[src/rtl/can_fault_sequencer_if.sv]
// Signal bundle between the bit-level error detectors, the fault sequencer
// and the TX bit driver.
//
// Handshake: there is no valid/ready pair. samplePoint is the sole
// qualifier. Every input is looked at only on a clock where samplePoint=1,
// and the strobes (error inputs, overloadReq, txOkay, rxOkay) mean
// "this happened during this bit time". Outputs are registered and stay
// stable between sample points.
interface can_fault_sequencer_if;
    logic       samplePoint;
    logic       canRX;
    logic       txMode;
    logic       bitErro;
    logic       stuffErro;
    logic       crcErro;
    logic       formErro;
    logic       ackErro;
    logic       overloadReq;
    logic       txOkay;
    logic       rxOkay;
    logic       canTX;
    logic       interframe;
    logic       busy;
    logic       errPassive;
    logic       busOff;
    logic [8:0] tec;
    logic [7:0] rec;
    logic [2:0] dbgState;

    // Detector/driver side: drives the bit-time inputs, observes the sequencer.
    modport master (
        output samplePoint, canRX, txMode, bitErro, stuffErro, crcErro,
               formErro, ackErro, overloadReq, txOkay, rxOkay,
        input  canTX, interframe, busy, errPassive, busOff, tec, rec, dbgState
    );

    // Sequencer side.
    modport slave (
        input  samplePoint, canRX, txMode, bitErro, stuffErro, crcErro,
               formErro, ackErro, overloadReq, txOkay, rxOkay,
        output canTX, interframe, busy, errPassive, busOff, tec, rec, dbgState
    );
endinterface

[src/rtl/can_fault_sequencer.sv]
// CAN fault sequencer: emits error/overload flags, delimiters and
// intermission, keeps the TEC/REC counters and the fault-confinement
// state (error-active / error-passive / bus-off) including bus-off recovery.
// The FSM state is exported on dbgState for observation.
module can_fault_sequencer #(
    parameter int FLAG_BITS     = 6,
    parameter int DELIM_BITS    = 8,
    parameter int IFS_BITS      = 3,
    parameter int RECOVERY_SEQS = 128
) (
    input logic                  clock,
    input logic                  reset,
    can_fault_sequencer_if.slave bus
);

    typedef enum logic [2:0] {
        IDLE       = 3'd0,
        ERR_FLAG   = 3'd1,
        OVL_FLAG   = 3'd2,
        DELIM_WAIT = 3'd3,
        DELIM      = 3'd4,
        IFS        = 3'd5,
        BUS_OFF    = 3'd6
    } state_t;

    localparam int SEQ_W = $clog2(RECOVERY_SEQS + 1);

    // Last value of bitCnt in each timed state. The first delimiter bit is
    // consumed in DELIM_WAIT, so DELIM itself counts one bit fewer.
    localparam logic [3:0]       FLAG_LAST  = 4'(FLAG_BITS - 1);
    localparam logic [3:0]       DELIM_LAST = 4'((DELIM_BITS >= 2) ? DELIM_BITS - 2 : 0);
    localparam logic [3:0]       IFS_LAST   = 4'(IFS_BITS - 1);
    localparam logic [3:0]       RUN_LAST   = 4'd10;
    localparam logic [SEQ_W-1:0] SEQ_LAST   = SEQ_W'(RECOVERY_SEQS - 1);

    state_t             state_q, state_n;
    logic [3:0]         bit_cnt_q, bit_cnt_n;
    logic [SEQ_W-1:0]   seq_cnt_q, seq_cnt_n;
    logic [8:0]         tec_q, tec_n;
    logic [7:0]         rec_q, rec_n;
    logic               bus_off_q, bus_off_n;
    logic               can_tx_q, can_tx_n;
    logic               ifs_q, ifs_n;
    logic               busy_q, busy_n;
    logic               passive_n;
    logic               any_err;

    assign any_err = bus.bitErro | bus.stuffErro | bus.crcErro | bus.formErro | bus.ackErro;

    // Next-state, counter and registered-output computation; nothing moves without samplePoint.
    always_comb begin
        state_n   = state_q;
        bit_cnt_n = bit_cnt_q;
        seq_cnt_n = seq_cnt_q;
        tec_n     = tec_q;
        rec_n     = rec_q;
        bus_off_n = bus_off_q;

        if (bus.samplePoint) begin
            if (state_q == BUS_OFF) begin
                // Recovery: count runs of 11 recessive bits; dominant restarts the run only.
                if (bus.canRX) begin
                    if (bit_cnt_q == RUN_LAST) begin
                        bit_cnt_n = '0;
                        if (seq_cnt_q == SEQ_LAST) begin
                            seq_cnt_n = '0;
                            tec_n     = '0;
                            rec_n     = '0;
                            bus_off_n = 1'b0;
                            state_n   = IDLE;
                        end else begin
                            seq_cnt_n = seq_cnt_q + 1'b1;
                        end
                    end else begin
                        bit_cnt_n = bit_cnt_q + 4'd1;
                    end
                end else begin
                    bit_cnt_n = '0;
                end
            end else begin
                // Successful frames roll the counters back first.
                if (bus.txOkay && tec_q != 9'd0) begin
                    tec_n = tec_q - 9'd1;
                end
                if (bus.rxOkay) begin
                    if (rec_q > 8'd127) begin
                        rec_n = 8'd119;
                    end else if (rec_q != 8'd0) begin
                        rec_n = rec_q - 8'd1;
                    end
                end

                bit_cnt_n = bit_cnt_q + 4'd1;

                unique case (state_q)
                    IDLE: begin
                        if (any_err) begin
                            state_n = ERR_FLAG;
                            if (bus.txMode) begin
                                tec_n = tec_n + 9'd8;
                            end else if (rec_n != 8'hFF) begin
                                rec_n = rec_n + 8'd1;
                            end
                        end else if (bus.overloadReq) begin
                            state_n = OVL_FLAG;
                        end
                    end
                    ERR_FLAG, OVL_FLAG: begin
                        if (bit_cnt_q == FLAG_LAST) begin
                            state_n = DELIM_WAIT;
                        end
                    end
                    DELIM_WAIT: begin
                        // Superimposed flags from other nodes keep us here.
                        if (bus.canRX) begin
                            state_n = (DELIM_BITS <= 1) ? IFS : DELIM;
                        end
                    end
                    DELIM: begin
                        if (!bus.canRX) begin
                            state_n = OVL_FLAG;
                        end else if (bit_cnt_q == DELIM_LAST) begin
                            state_n = IFS;
                        end
                    end
                    IFS: begin
                        if (bus.overloadReq || !bus.canRX) begin
                            state_n = OVL_FLAG;
                        end else if (bit_cnt_q == IFS_LAST) begin
                            state_n = IDLE;
                        end
                    end
                    default: state_n = IDLE;
                endcase

                // TEC past 255 overrides whatever the sequence was doing.
                if (tec_n[8]) begin
                    bus_off_n = 1'b1;
                    state_n   = BUS_OFF;
                end

                if (state_n != state_q) begin
                    bit_cnt_n = '0;
                    seq_cnt_n = '0;
                end
            end
        end

        passive_n = ((tec_n > 9'd127) || (rec_n > 8'd127)) && !bus_off_n;
        can_tx_n  = !((state_n == OVL_FLAG) || ((state_n == ERR_FLAG) && !passive_n));
        ifs_n     = (state_n == IFS);
        busy_n    = (state_n != IDLE) && (state_n != BUS_OFF);
    end

    // State, counters and registered outputs.
    always_ff @(posedge clock or negedge reset) begin
        if (!reset) begin
            state_q   <= IDLE;
            bit_cnt_q <= '0;
            seq_cnt_q <= '0;
            tec_q     <= '0;
            rec_q     <= '0;
            bus_off_q <= 1'b0;
            can_tx_q  <= 1'b1;
            ifs_q     <= 1'b0;
            busy_q    <= 1'b0;
        end else begin
            state_q   <= state_n;
            bit_cnt_q <= bit_cnt_n;
            seq_cnt_q <= seq_cnt_n;
            tec_q     <= tec_n;
            rec_q     <= rec_n;
            bus_off_q <= bus_off_n;
            can_tx_q  <= can_tx_n;
            ifs_q     <= ifs_n;
            busy_q    <= busy_n;
        end
    end

    assign bus.canTX      = can_tx_q;
    assign bus.interframe = ifs_q;
    assign bus.busy       = busy_q;
    assign bus.busOff     = bus_off_q;
    assign bus.errPassive = ((tec_q > 9'd127) || (rec_q > 8'd127)) && !bus_off_q;
    assign bus.tec        = tec_q;
    assign bus.rec        = rec_q;
    assign bus.dbgState   = state_q;

endmodule

[src/flat_wrapper.sv]
// flat-port wrapper written by rule: the top's interface ports become plain ports
module can_fault_sequencer_flat 
#(
    parameter int FLAG_BITS     = 6,
    parameter int DELIM_BITS    = 8,
    parameter int IFS_BITS      = 3,
    parameter int RECOVERY_SEQS = 128
)
  (clock, reset, bus_samplePoint, bus_canRX, bus_txMode, bus_bitErro, bus_stuffErro, bus_crcErro, bus_formErro, bus_ackErro, bus_overloadReq, bus_txOkay, bus_rxOkay, bus_canTX, bus_interframe, bus_busy, bus_errPassive, bus_busOff, bus_tec, bus_rec, bus_dbgState);
  can_fault_sequencer_if bus_i ();
  input logic clock;
  input logic reset;
  input wire logic [$bits(bus_i.samplePoint)-1:0] bus_samplePoint;
  input wire logic [$bits(bus_i.canRX)-1:0] bus_canRX;
  input wire logic [$bits(bus_i.txMode)-1:0] bus_txMode;
  input wire logic [$bits(bus_i.bitErro)-1:0] bus_bitErro;
  input wire logic [$bits(bus_i.stuffErro)-1:0] bus_stuffErro;
  input wire logic [$bits(bus_i.crcErro)-1:0] bus_crcErro;
  input wire logic [$bits(bus_i.formErro)-1:0] bus_formErro;
  input wire logic [$bits(bus_i.ackErro)-1:0] bus_ackErro;
  input wire logic [$bits(bus_i.overloadReq)-1:0] bus_overloadReq;
  input wire logic [$bits(bus_i.txOkay)-1:0] bus_txOkay;
  input wire logic [$bits(bus_i.rxOkay)-1:0] bus_rxOkay;
  output wire logic [$bits(bus_i.canTX)-1:0] bus_canTX;
  output wire logic [$bits(bus_i.interframe)-1:0] bus_interframe;
  output wire logic [$bits(bus_i.busy)-1:0] bus_busy;
  output wire logic [$bits(bus_i.errPassive)-1:0] bus_errPassive;
  output wire logic [$bits(bus_i.busOff)-1:0] bus_busOff;
  output wire logic [$bits(bus_i.tec)-1:0] bus_tec;
  output wire logic [$bits(bus_i.rec)-1:0] bus_rec;
  output wire logic [$bits(bus_i.dbgState)-1:0] bus_dbgState;
  assign bus_i.samplePoint = bus_samplePoint;
  assign bus_i.canRX = bus_canRX;
  assign bus_i.txMode = bus_txMode;
  assign bus_i.bitErro = bus_bitErro;
  assign bus_i.stuffErro = bus_stuffErro;
  assign bus_i.crcErro = bus_crcErro;
  assign bus_i.formErro = bus_formErro;
  assign bus_i.ackErro = bus_ackErro;
  assign bus_i.overloadReq = bus_overloadReq;
  assign bus_i.txOkay = bus_txOkay;
  assign bus_i.rxOkay = bus_rxOkay;
  assign bus_canTX = bus_i.canTX;
  assign bus_interframe = bus_i.interframe;
  assign bus_busy = bus_i.busy;
  assign bus_errPassive = bus_i.errPassive;
  assign bus_busOff = bus_i.busOff;
  assign bus_tec = bus_i.tec;
  assign bus_rec = bus_i.rec;
  assign bus_dbgState = bus_i.dbgState;
  can_fault_sequencer #(.FLAG_BITS(FLAG_BITS), .DELIM_BITS(DELIM_BITS), .IFS_BITS(IFS_BITS), .RECOVERY_SEQS(RECOVERY_SEQS)) u_core (.clock(clock), .reset(reset), .bus(bus_i));
endmodule
[config.mk]
export PLATFORM = ihp-sg13g2
export DESIGN_NAME = can_fault_sequencer_flat
export DESIGN_NICKNAME = d
export VERILOG_FILES = /design/src/rtl/can_fault_sequencer_if.sv /design/src/rtl/can_fault_sequencer.sv /design/src/flat_wrapper.sv
export SDC_FILE = /design/constraint.sdc
export NUM_CORES = 1
export LEC_CHECK = 0
export ABC_AREA = 1
export ABC_CLOCK_PERIOD_IN_PS = 1900
export BUFFER_PORTS_ARGS = -buffer_cell sg13g2_buf_2
export CORE_ASPECT_RATIO = 0.75
export CORE_UTILIZATION = 50
export CTS_BUF_LIST = sg13g2_buf_4 sg13g2_buf_8
export DETAILED_ROUTE_END_ITERATION = 6
export HOLD_SLACK_MARGIN = 0.02
export PLACE_DENSITY = 0.75
export SLEW_MARGIN = 20
export SYNTH_ARGS = -nofsm -noshare
export SYNTH_HDL_FRONTEND = slang
export SYNTH_SLANG_ARGS = --single-unit
[constraint.sdc]
create_clock -name clock -period 1.9 [get_ports clock]
set_input_delay 0.38 -clock clock [delete_from_list [all_inputs] [get_ports clock]]
set_output_delay 0.38 -clock clock [all_outputs]
set_load 0.03 [all_outputs]
==> results summary, run 1 <==
The detail-routed net length per standard cell is 20.32 um. In the global route stage, Metal2 resource usage came out at 17.06%. In the global route stage, Metal3 resource usage came out at 14.71%. For the final database, setup skew stands at 8.797 ps.

TritonCTS built the clock tree. After routing the design area is 0.005556 mm2. The maximum number of pins on one net before global-route repair came out at 9. VDD sags by at most 6.498 mV.

Timing would allow up to 500.5 MHz. The average vias per placed instance is 5.621. Prior to clock tree synthesis, the placed netlist has a worst setup slack of -58.97 ps.

The flow ran to the end, but the final reports show violations. After detailed routing, the number of remaining DRC violations is 0. The fraction of final layout cells sized beyond drive strength 1 is 20.71%. The number of hold violations in the final report was 0. In this run the vertical extent of the chip is 116.9 um.

Detailed placement finished with a half-perimeter wire length of 7682 um. The final reports fail on setup timing. The area growth from synthesis to final layout is 24.12%. STA puts the critical path data required time at 2010 ps.

Setup repair after global routing could not meet its margin everywhere. The sequential group share of total power is 40.9%. The portion of total power attributed to the clock network is 10.2%. The data arrival at the endpoint of the critical path came out at 2110 ps. The worst reg2reg path endpoint is u_core.seq_cnt_q[7].

The clock tree root driver cell is buf_4. The overall routing resource usage is 7.889%. The number of hold buffers added after cts is 0. The largest driver fanout on the critical path is 5.

The maximum buffer depth of the clock tree came out at 2. After floorplanning, the core was sized to cover 0.008649 mm2. In the synthesized netlist, the number of instances is 365.

The critical path in this run is classified as reg -> reg. The clock-pin slew on the worst setup and hold paths came out at 40 ps. The instance count along the most critical hold path is 2. The wire length after detailed routing is 9711 um. Once the floorplan was initialized, standard cells occupied 51.75% of the core. The detailed router placed 2687 vias in this run.

The layer flagged by global routing as most heavily used is Metal2. The leftover overflow at the end of global routing came out at 0. The number of buffers inserted by port buffering is 37. The portion of the post-synthesis area used by sequential elements came out at 39.40%.

Setup slack on the worst reg-to-reg path comes out at -100 ps. The switching portion of total power is 38.56%. The number of filler cells placed in the layout came out at 483. STA classifies the critical path startpoint as a register.

The kind of end point of the critical path is a register. The detailed router's first-iteration violation count is 194. The internal power component came out at 2.186 mW.

The number of diodes came out at 0. Headroom to the max-slew limit came out at 86.88%. Summing all placed instances gives a cell area of 0.005144 mm2.

The number of max-capacitance violations reported is 0. The start of the worst register-to-register path is u_core.bus.tec[3]. The portion of total power attributed to combinational logic came out at 48.8%. The global-route wire length before repair came out at 15440 um.

For this run, the number of Yosys warnings is 1. The net switching power is 1.372 mW. The cell area after synthesis came out at 0.004476 mm2. In this run, synthesis produced a sequential element count of 36. The most critical setup path has its endpoint at u_core.seq_cnt_q[7]. The final net count is 489. The average cell area after synthesis came out at 12.26 um2. The tree built by TritonCTS fans out to 36 sinks. The number of levels the H-tree was split into came out at 3. The placement row count came out at 21. In the post-route analysis, the smallest setup slack over all paths is -98.06 ps.

The most used flip-flop cell after synthesis is dfrbpq_1. The max-slew violation count is 0. For the worst flop-to-flop path, the logic depth is 21. The clock latency of the later-clocked register in the worst-skew pair came out at 230 ps. For the finished layout, the period the worst path requires is 1998 ps. At the end of routability-driven placement, the weighted congestion stood at 0.5229.

The final setup violation count is 13. The pin slew with the least headroom to its limit is 329.0 ps. The worst hold path belongs to the class reg -> reg. The number of max-fanout violations in the final report is 0. The number of clock buffers inserted by TritonCTS came out at 9. The power density over the cells is 640.6 mW/mm2. The length of the first detailed-routing pass in iterations is 4. The Metal4 demand-to-capacity share in global routing came out at 0%. The boundary pin count is 38.

The leakage power figure is 214.8 nW. The number of global-route vias before repair is 2742. In this run the horizontal extent of the chip is 144.3 um. The post-route clock period utilization is 105.2%. After routing, the total negative slack on setup checks comes to -799.4 ps. The number of antenna violations at the first check in global routing came to 0. The worst setup path startpoint is u_core.bus.tec[3].

The number of distinct library cells after synthesis is 24. The number of tap cells inserted is 0. The synthesized netlist net count came out at 378. The area enclosed by the die boundary came out at 0.01687 mm2. The number of nets with antenna violations after routing is 0.
[per-layer routing]
layer / share of wire, % / wire length [um] / vias up
Metal5: 0 / 0 / -
Metal4: 1.9 / 189 / 0
Metal3: 50 / 4875 / 45
Metal2: 48 / 4645 / 1200
Metal1: - / - / 1442
[synth_stat cells (4+ instances only)]
cell      instances  area share, %
nor2b_1           4           0.81
nor3_1           17            3.4
nor2_1           41            6.6
inv_1            53            6.4
a21oi_1          18            3.6
nand2_2          10            2.4
o21ai_1          33            6.7
xnor2_1           6            1.9
a21o_1            4            1.1
nand2b_1          6            1.2
dfrbpq_1         36             39
nor2_2            6            1.5
nand2_1          78             13
nand4_1          11            2.7
nand3_1          23            4.7
[final cells by class]
type                    instances  area, um2  share of cell area (%)
clock buffers                   9      130.6                   2.351
clock inverters                 4      21.77                  0.3919
inverters                      54      295.7                   5.323
multi-input cells             272       2469                   44.45
flip-flops and latches         36       1774                   31.94
repair buffers                103      863.7                   15.55
[layout by cell type, fill, tap and decap left out]
cell type	n
nand2_1	69
nand3b_1	3
dfrbpq_1	30
nor3_2	3
a21o_1	4
inv_1	57
buf_8	2
xnor2_1	6
nand2b_1	6
a22oi_1	3
buf_1	58
nor3_1	16
a221oi_1	1
nor4_1	2
nand3_1	23
dfrbpq_2	6
nand4_1	11
a21oi_1	15
nand2_2	19
buf_2	42
buf_4	10
nor2b_1	2
and2_1	2
inv_2	1
a21oi_2	3
o21ai_1	33
nor2_2	9
nor2_1	38
nor2b_2	4
[worst min-delay path by stage]
stage,start,endpoint,slack [ps]
after floorplan,u_core.seq_cnt_q[6],u_core.seq_cnt_q[6],270
after global placement,u_core.seq_cnt_q[2],u_core.seq_cnt_q[2],290
after detailed placement,u_core.seq_cnt_q[2],u_core.seq_cnt_q[2],300
after CTS,u_core.seq_cnt_q[5],u_core.seq_cnt_q[5],310
after global routing,u_core.seq_cnt_q[6],u_core.seq_cnt_q[6],320
final,u_core.seq_cnt_q[2],u_core.seq_cnt_q[2],300
[timing repair]
item,CTS,global route
pin swaps,2,12
endpoints found under the setup margin,11,19
resized for setup,1,27
setup buffers,7,13
[critical path, cell delays in order, from the launching register on]
cell,delay (ps)
dfrbpq_2,190
nor2_2,90
nand2_2,70
nor2_2,90
nand2_2,90
nand4_1,70
buf_4,110
xnor2_1,100
nor2b_2,150
nand3_1,140
nand2_2,70
nand2_2,90
buf_1,90
nand3_1,40
nand2_1,50
nand3_1,50
nand2_2,70
nand2_2,60
nand2_2,90
buf_8,110
nand2_2,30
nand2_1,50
[registers in the layout (all words and copies together) (netlist names)]
register               count
u_core.bus.tec             9
u_core.bus.rec             8
u_core.seq_cnt_q           8
u_core.bit_cnt_q           4
u_core.bus.dbgState        3
u_core.bus.busOff          1
u_core.bus.busy            1
u_core.bus.canTX           1
u_core.bus.interframe      1
[power by group through the flow]
stage	Combinational, mW	Sequential (mW)	Clock, mW
floorplan	0.822	1.64	0
global placement	1.53	1.44	0
detailed placement	1.56	1.45	0
CTS	1.59	1.44	0.374
global route	1.90	1.48	0.401
finish	1.74	1.46	0.364
[cells by family (layout without fill, tap and decap cells)]
family	after synthesis	after routing	share of synthesized area [%]
AOI/OAI and AO/OA	59	59	12.52
xor gates and xnor gates	6	6	1.946
buffers and inverters	57	170	7.094
DFF	36	36	39.40
and+or+nand+nor	207	207	39.04
[stage by stage]
stage                     power (mW)  hold slack (ps)  utilization (%)  instances
after floorplan                2.464            274.8                -        365
after global placement         2.975            289.1            59.47        447
after detailed placement       3.013            295.7            59.47        447
after CTS                      3.401            307.4            61.84        466
after global routing           3.780            323.5            64.23        478
final                          3.559            301.4            64.23        478
Note: power is estimated with default switching activity, not from simulation.
==> run 2: changes to the inputs <==
--- a/config.mk
+++ b/config.mk
@@ -6,7 +6,7 @@
 export NUM_CORES = 1
 export LEC_CHECK = 0
 export ABC_AREA = 1
-export ABC_CLOCK_PERIOD_IN_PS = 1900
+export ABC_CLOCK_PERIOD_IN_PS = 1600
 export BUFFER_PORTS_ARGS = -buffer_cell sg13g2_buf_2
 export CORE_ASPECT_RATIO = 0.75
 export CORE_UTILIZATION = 50
==> constraint.sdc (replaced) <==
create_clock -name clock -period 1.6 [get_ports clock]
set_input_delay 0.32 -clock clock [delete_from_list [all_inputs] [get_ports clock]]
set_output_delay 0.32 -clock clock [all_outputs]
set_load 0.03 [all_outputs]
==> run 2 against run 1 <==
Sequential cell count is the same. Critical path depth shrank 2. Combinational power grew 37%. Clock skew shrank 3.1 ps. Fmax grew 1.9%. Setup slack lost 260 ps. First-iteration DRC count shrank 30%. Cell count grew 16%. The flow still finishes with violations (setup timing). Die area is the same. Highest routed layer is now Metal5. Sequential power grew 18%. Non-clock buffer count grew 75. Clock power grew 23%.
==> results summary, run 2 (same netlist as run 1, synthesis figures left out) <==
The via count came out at 3038 (was 2687). The number of diodes came out at 0 (unchanged). The clock-pin slew on the worst setup and hold paths came out at 40 ps (about the same). The DRC violations left is 0 (unchanged). The clock latency of the later-clocked register in the worst-skew pair was 230 ps (about the same). The number of hold violations in the final report came out at 0 (unchanged).

The die height came out at 116.9 um (unchanged). The number of global-route vias before repair is 3090 (was 2742). The leading cell type in the layout, fill and taps excluded was buf_1 (was nand2_1). The max-slew violation count came out at 0 (unchanged). The worst setup path startpoint was u_core.bus.tec[2] (was u_core.bus.tec[3]). The class of the most critical hold timing path is reg -> reg (unchanged). The worst hold slack across all endpoints is 310.1 ps (was 301.4 ps). The cell seen most often among critical-path stages was nand2_2 (unchanged). The clock tree from TritonCTS was built (unchanged). The wire length after detailed routing is 11230 um (was 9711 um). The power density over the cells is 730.7 mW/mm2 (was 640.6 mW/mm2). The maximum buffer depth of the clock tree came out at 2 (unchanged). The area growth from synthesis to final layout is 39.40% (was 24.12%). The placement row count came out at 21 (unchanged). The count of buffer and inverter cells on the critical path came out at 1 (was 3). The stage delay of the slowest cell on the critical path was 200 ps (was 190 ps).

The final setup violation count came out at 25 (was 13). The maximum clock frequency came to 510.1 MHz (was 500.5 MHz). The final weighted congestion in routability-driven placement is 0.5221 (was 0.5229).

Commonest non-fill, non-tap cells in the layout: 127 x buf_1, 60 x nand2_1, 56 x inv_1 (was 69 x nand2_1, 58 x buf_1, 57 x inv_1). The post-route setup TNS came out at -5997 ps (was -799.4 ps). The worst IR drop on VDD is 11.93 mV (was 6.498 mV). The final cell area excluding filler cells is 0.006240 mm2 (was 0.005556 mm2). The width of the chip came out at 144.3 um (unchanged). The placeable core area is 0.008649 mm2 (unchanged).

The number of max-fanout violations in the final report was 0 (unchanged). The clock tree root driver cell was buf_4 (unchanged). The number of clock buffers inserted by TritonCTS is 9 (unchanged). The average vias per placed instance came out at 5.464 (was 5.621). The number of antenna violations at the first check in global routing came out at 0 (unchanged). The relative slew slack is 90.84% (was 86.88%). Outcome: finished with violations (unchanged). The setup skew after layout came out at 5.715 ps (was 8.797 ps). The leftover overflow at the end of global routing is 0 (unchanged). Ordered cell list for the critical path: nor2_2, nand2_2, nor2_2, nand2_2, nand4_1, buf_4, xnor2_1, nor2b_2, nand3_1, nand2_2, nand2_2, nand2_2, xnor2_1, nand3_1, nand2_2, nand2_2, nand2_2, nand2_2, nand2_1 (was nor2_2, nand2_2, nor2_2, nand2_2, nand4_1, buf_4, xnor2_1, nor2b_2, nand3_1, nand2_2, nand2_2, buf_1, nand3_1, nand2_1, nand3_1, nand2_2, nand2_2, nand2_2, buf_8, nand2_2, nand2_1).

The worst slack at placement came out at -315.7 ps (was -58.97 ps). The maximum number of pins on one net before global-route repair was 9 (unchanged). The standard cell area after detailed placement is 0.005723 mm2 (was 0.005144 mm2). The total power after layout came to 4.559 mW (was 3.559 mW).

The boundary pin count came out at 38 (unchanged). The number of nets with antenna violations after routing came out at 0 (unchanged). The least setup slack across all paths after layout came out at -360.2 ps (was -98.06 ps). The flip-flop count of the largest register after layout came out at 9 (unchanged). The CTS sink count is 36 (unchanged). Failing checks: setup timing (unchanged). The number of levels the H-tree was split into is 3 (unchanged).

The cell family with the largest share of critical-path delay is simple AND/OR/NAND/NOR gates (unchanged). The critical path class is reg -> reg (unchanged). The starting density of the core came out at 51.75% (unchanged). The data required time at the worst endpoint is 1720 ps (was 2010 ps). The number of tap cells inserted is 0 (unchanged).

The fraction of final layout cells sized beyond drive strength 1 is 24.82% (was 20.71%). The library cell contributing the largest single delay on the critical path is dfrbpq_2 (unchanged). The data arrival at the endpoint of the critical path came out at 2080 ps (was 2110 ps). The largest driver fanout on the critical path came to 8 (was 5). The area enclosed by the die boundary was 0.01687 mm2 (unchanged). The half-perimeter wire length of the detailed placement result is 8598 um (was 7682 um). The pin slew with the least headroom to its limit was 229.7 ps (was 329.0 ps). The detail-routed net length per standard cell is 20.20 um (was 20.32 um).

The length of the first detailed-routing pass in iterations came out at 4 (unchanged). Setup repair after global routing missed its margin: yes (unchanged). The global-route wire length before repair came to 17550 um (was 15440 um). The start of the worst register-to-register path is u_core.bus.tec[2] (was u_core.bus.tec[3]). The category of the worst setup path launch point is a register (unchanged). The final period demand of the worst path is 1960 ps (was 1998 ps). The detailed router's first-iteration violation count was 136 (was 194).

The post-route clock period utilization came to 122.5% (was 105.2%). The number of buffers inserted by port buffering is 37 (unchanged). The kind of end point of the critical path is a register (unchanged). The leakage power figure is 184.1 nW (was 214.8 nW).

The setup slack of the most critical reg-to-reg path is -360 ps (was -100 ps). The final net count is 564 (was 489). The number of max-capacitance violations reported is 0 (unchanged).

The startpoint of the worst hold path is u_core.seq_cnt_q[3] (was u_core.seq_cnt_q[2]). The overall routing resource usage is 8.926% (was 7.889%).
run 2: cell types whose count changed in the layout (fill, tap and decap cells not counted), moves of 4 or more:
cell	change
nand2_2	+9
nand2_1	-9
a21oi_2	+4
nor2_1	-7
a21oi_1	-4
dfrbpq_1	-9
nor2_2	+7
buf_2	+5
buf_1	+69
inv_2	+4
dfrbpq_2	+9
run 2: final cells by class:
type,count,area (um2)
clock buffers,9,130.6
multi-input cells,272,2553
repair buffers,178,1424
fillers,432,2410
flip-flops and latches,36,1791
clock inverters,7,38.10
inverters,54,303.0
run 2: final timing paths:
path / end / cells past startpoint
max: u_core.seq_cnt_q[1] / 19
min reg2reg: u_core.seq_cnt_q[3] / 2
min in group asynchronous: u_core.bus.dbgState[0] / 1
max reg2reg: u_core.seq_cnt_q[1] / 19
min: u_core.seq_cnt_q[3] / 2
max in group asynchronous: u_core.bus.rec[0] / 3
run 2: report_power, final:
part           switching (mW)  internal (mW)
Sequential              0.112           1.62
Combinational            1.45          0.937
Clock                   0.227          0.219
Total                    1.79           2.77
run 2: per-layer routing:
metal   up-vias  track usage, %  wire length (um)
Metal3       89           15.10              5138
Metal2     1344           21.39              5651
Metal5        -               0                23
Metal1     1602               -                 -
Metal4        3               0               417
run 2: worst register-to-register path, stage delays in order (launching register included):
cell,delay (ps)
dfrbpq_2,200
nor2_2,70
nand2_2,60
nor2_2,70
nand2_2,90
nand4_1,60
buf_4,100
xnor2_1,100
nor2b_2,150
nand3_1,160
nand2_2,70
nand2_2,90
nand2_2,50
xnor2_1,90
nand3_1,100
nand2_2,60
nand2_2,70
nand2_2,110
nand2_2,80
nand2_1,40
run 2: stage by stage:
step           std cells  util [%]
2_1_floorplan        365         -
3_3_place_gp         517     66.16
3_5_place_dp         517     66.16
4_1_cts              550     69.88
5_1_grt              556     72.14
6_report             556     72.14
run 2: timing repair:
| action | CTS | global route |
|---|---|---|
| endpoints found under the hold margin | 0 | 0 |
| setup endpoints to repair | 22 | 32 |
| setup buffers | 19 | 13 |
| hold buffers | 0 | 0 |
| resized for setup | 7 | 37 |
| pin swaps | 9 | 17 |
==> run 3: changes to the inputs <==
--- a/config.mk
+++ b/config.mk
@@ -5,15 +5,16 @@
 export SDC_FILE = /design/constraint.sdc
 export NUM_CORES = 1
 export LEC_CHECK = 0
-export ABC_AREA = 1
 export ABC_CLOCK_PERIOD_IN_PS = 1600
 export BUFFER_PORTS_ARGS = -buffer_cell sg13g2_buf_2
+export CELL_PAD_IN_SITES_DETAIL_PLACEMENT = 0
+export CELL_PAD_IN_SITES_GLOBAL_PLACEMENT = 2
 export CORE_ASPECT_RATIO = 0.75
-export CORE_UTILIZATION = 50
-export CTS_BUF_LIST = sg13g2_buf_4 sg13g2_buf_8
+export CORE_UTILIZATION = 33
+export CTS_BUF_LIST = sg13g2_buf_16
 export DETAILED_ROUTE_END_ITERATION = 6
 export HOLD_SLACK_MARGIN = 0.02
-export PLACE_DENSITY = 0.75
+export PLACE_DENSITY_LB_ADDON = 0.1
 export SLEW_MARGIN = 20
 export SYNTH_ARGS = -nofsm -noshare
 export SYNTH_HDL_FRONTEND = slang
==> run 3 against run 2 <==
The run now ends clean. Count of clock-buffer cells in the layout is the same. Combinational power shrank 7%. Critical endpoint is now u_core.bus.interframe. First-iteration DRC count up 8.8%. Sequential share of layout area down 0.75 points. Via count is 3.9% lower. Hold slack worse by 15 ps. Largest cell class unchanged. Critical path type unchanged.
==> results summary, run 3 <==
Outcome: finished, final reports clean (was finished with violations). The capture endpoint of the worst hold path is u_core.seq_cnt_q[7] (was u_core.seq_cnt_q[3]). The boundary pin count came out at 38 (unchanged). The CTS sink count came out at 36 (unchanged). The power density over the cells came out at 805.8 mW/mm2 (was 730.7 mW/mm2). The number of tap cells inserted came out at 0 (unchanged). The fraction of final layout cells sized beyond drive strength 1 is 19.60% (was 24.82%). The number of levels the H-tree was split into was 3 (unchanged).

The worst IR drop on VDD is 9.407 mV (was 11.93 mV). The critical path class was reg -> reg (unchanged). The synthesized-area fraction occupied by and/or/nand/nor cells is 30.85% (was 39.04%). The detail-routed net length per standard cell came out at 23.74 um (was 20.20 um).

The switching portion of total power is 35.05% (was 39.18%). The clock-pin slew on the worst setup and hold paths is 20 ps (was 40 ps). The leftover overflow at the end of global routing is 0 (unchanged). The half-perimeter wire length of the detailed placement result came to 9332 um (was 8598 um). The number of hold buffers added after cts is 0 (unchanged). The portion of total power attributed to the clock network is 23.2% (was 9.8%).

The maximum clock frequency came out at 638.7 MHz (was 510.1 MHz). The cell taking the most area after synthesis was dfrbpq_1 (unchanged). The overall routing resource usage came to 6.664% (was 8.926%).

The flop and latch count out of synthesis came out at 36 (unchanged). The pin slew with the least headroom to its limit came out at 243.5 ps (was 229.7 ps). The largest family of logic cells by synthesized area was simple AND/OR/NAND/NOR gates (unchanged). The final setup violation count came out at 0 (was 25). The DRC violations left came out at 0 (unchanged). The portion of total power attributed to combinational logic came to 43.6% (was 52.3%). The multi-input gate area in the final layout is 0.002827 mm2 (was 0.002553 mm2). The data arrival at the endpoint of the critical path is 1610 ps (was 2080 ps). The number of diodes came out at 0 (unchanged). The worst hold slack across all endpoints is 295.6 ps (was 310.1 ps). The gate count of the mapped netlist is 362 (was 365). The global-route wire length before repair is 18600 um (was 17550 um). The logic depth of the worst register-to-register path is 12 (was 19). The leading cell type in the layout, fill and taps excluded is buf_1 (unchanged).

The data required time at the worst endpoint was 1640 ps (was 1720 ps). The number of max-fanout violations in the final report is 0 (unchanged). The startpoint of the worst hold path is u_core.seq_cnt_q[7] (was u_core.seq_cnt_q[3]). The clock tree root driver cell is buf_16 (was buf_4). The average cell area after synthesis is 13.44 um2 (was 12.26 um2). The placed instance count came to 474 (was 517). Synth top area cells: dfrbpq_1 36%, o21ai_1 10%, nand2_1 6.3% (was dfrbpq_1 39%, nand2_1 13%, o21ai_1 6.7%).

The number of max-capacitance violations reported came out at 0 (unchanged). The post-route clock period utilization is 97.86% (was 122.5%). The die height came out at 140.1 um (was 116.9 um). The instance count along the most critical hold path was 2 (unchanged). The average vias per placed instance came out at 5.901 (was 5.464).

The portion of netlist area occupied by mux cells is 1.119% (was 0%). The clock tree from TritonCTS was built (unchanged). The number of global-route vias before repair came to 3088 (was 3090). The via count is 2921 (was 3038).

The category of the worst setup path launch point was a register (unchanged). The number of distinct library cells after synthesis is 33 (was 24). The clock latency of the later-clocked register in the worst-skew pair was 160 ps (was 230 ps). The setup slack of the most critical reg-to-reg path came to 30 ps (was -360 ps). The starting density of the core is 34.12% (was 51.75%). The internal power component came out at 3.309 mW (was 2.773 mW). The most frequently used cell type in the post-synthesis netlist is o21ai_1 (was nand2_1). The kind of end point of the critical path is a register (unchanged).

The maximum number of pins on one net before global-route repair came out at 9 (unchanged). The detailed router's first-iteration violation count was 148 (was 136). The setup skew after layout is 4.980 ps (was 5.715 ps). The class of the most critical hold timing path is reg -> reg (unchanged). The area growth from synthesis to final layout is 29.99% (was 39.40%). The length of the first detailed-routing pass in iterations is 4 (unchanged). The number of hold violations in the final report is 0 (unchanged).

The final net count was 503 (was 564). The total power after layout came out at 5.095 mW (was 4.559 mW). The start of the worst register-to-register path was u_core.bus.dbgState[0] (was u_core.bus.tec[2]). The worst reg2reg path endpoint is u_core.bus.interframe (was u_core.seq_cnt_q[1]). The number of buffers inserted by port buffering is 37 (unchanged). The area enclosed by the die boundary came out at 0.02455 mm2 (was 0.01687 mm2). The portion of the post-synthesis area used by sequential elements came out at 36.26% (was 39.40%). The storage element area is 0.001767 mm2 (was 0.001791 mm2).

The leakage power figure is 518.9 nW (was 184.1 nW). The number of nets with antenna violations after routing came out at 0 (unchanged). The complex-gate fraction of the synthesized area is 23.79% (was 12.52%). The wire length on Metal2 is 5303 um (was 5651 um). Commonest non-fill, non-tap cells in the layout: 73 x buf_1, 55 x buf_2, 54 x o21ai_1 (was 127 x buf_1, 60 x nand2_1, 56 x inv_1). The maximum buffer depth of the clock tree came out at 2 (unchanged). The relative slew slack is 90.29% (was 90.84%). The count of warnings emitted by yosys came out at 1 (unchanged). The most used flip-flop cell after synthesis is dfrbpq_1 (unchanged). The number of clock buffers inserted by TritonCTS came out at 9 (unchanged). The width of the chip came out at 175.2 um (was 144.3 um). The Metal4 layer wire length in the routed design is 63 um (was 417 um). The net switching power came to 1.786 mW (about the same). Setup repair after global routing missed its margin: yes (unchanged). The total length of routed Metal3 wires came out at 6382 um (was 5138 um). The number of antenna violations at the first check in global routing is 0 (unchanged).

The placeable core area came out at 0.01426 mm2 (was 0.008649 mm2). The flip-flop count of the largest register after layout came to 9 (unchanged). The top layer reached by signal wires is Metal4 (was Metal5). The cell area after synthesis came out at 0.004864 mm2 (was 0.004476 mm2). The final period demand of the worst path came out at 1566 ps (was 1960 ps). Most used standard cells in the synthesized netlist: 54 x o21ai_1, 42 x nand2_1, 36 x dfrbpq_1 (was 78 x nand2_1, 53 x inv_1, 41 x nor2_1). The top-area cell type share of the netlist area came out at 36.26% (was 39.40%).

The sequential group share of total power is 33.2% (was 37.9%). The fraction of synthesized cell area in xor and xnor cells came out at 0.8953% (was 1.946%). The placement row count came out at 27 (was 21).

The largest driver fanout on the critical path came out at 8 (unchanged). The wire length after detailed routing came out at 11750 um (was 11230 um). The synthesized netlist net count is 375 (was 378). The max-slew violation count came out at 0 (unchanged). The final weighted congestion in routability-driven placement is 0.5199 (was 0.5221). The number of filler cells placed in the layout is 939 (was 432).

The final instance count without filler cells is 495 (was 556).
[run 3: changes by cell type in the layout (fill, tap and decap cells not counted), moves of 10 or more]
cell,delta
buf_1,-54
nand2_2,-26
inv_1,-22
o21ai_1,+21
nand2_1,-19
nor2_2,-15
dfrbpq_1,+13
dfrbpq_2,-13
a21oi_1,+12
a21o_1,+10
[run 3: area by class of cell]
cell class                 count  area share, %
inverter                      28          2.439
sequential                    36          27.95
timing repair buffer         133          17.85
multi-input combinational    282          44.71
clock buffer                   9          6.456
clock inverter                 7         0.6026
[run 3: per-layer routing]
metal | up-vias | track usage, %
Metal1 | 1571 | -
Metal2 | 1334 | 13.57
Metal3 | 16 | 13.03
Metal4 | 0 | 0
Metal5 | - | 0
[run 3: through the flow]
step | TNS [ps] | setup WS (ps) | utilization, % | area [um2]
finish | 0 | 34.20 | 44.36 | 6323
global route | -231.6 | -89.57 | 44.36 | 6323
CTS | 0 | 4.025 | 43.25 | 6165
detailed placement | -863.8 | -94.97 | 40.12 | 5719
global placement | -716.5 | -84.78 | 40.12 | 5719
floorplan | 0 | 3.782 | - | 4873
[run 3: how the worst max path moves through the flow]
stage / startpoint / to / slack [ps] / depth (start not counted)
6_report: u_core.bus.dbgState[0] / u_core.bus.interframe / 30 / 12
5_1_grt: u_core.bus.tec[6] / u_core.bus.interframe / -90 / 12
4_1_cts: u_core.bus.tec[5] / u_core.bus.interframe / 4 / 12
3_5_place_dp: bus_stuffErro / u_core.bus.interframe / -90 / 12
3_3_place_gp: bus_stuffErro / u_core.bus.busy / -80 / 10
2_1_floorplan: bus_canRX / u_core.bus.canTX / 4 / 10
[run 3: cells by family after synthesis]
logic type | Yosys count
AOI/OAI and AO/OA | 115
xor gates and xnor gates | 3
and+or+nand+nor | 161
buffers and inverters | 44
muxes | 3
DFF | 36
[run 3: critical path: stages (launching register included)]
cell,delay (ps)
dfrbpq_1,170
or3_1,180
a21oi_2,90
buf_2,140
a21oi_2,80
nor4_2,190
buf_2,130
nor3_2,30
or3_1,170
inv_2,50
buf_8,70
buf_1,60
and2_1,80
[run 3: timing repair]
item	in CTS	in global routing
gates resized for setup	0	27
setup buffers	0	5
setup endpoints to repair	0	19
[run 3: power groups by stage]
stage	Clock, mW	Sequential, mW	Combinational [mW]
after floorplan	0	1.92	1.12
after global placement	0	1.70	2.10
after detailed placement	0	1.70	2.08
after CTS	1.20	1.69	2.10
after global routing	1.24	1.72	2.46
final	1.18	1.69	2.22
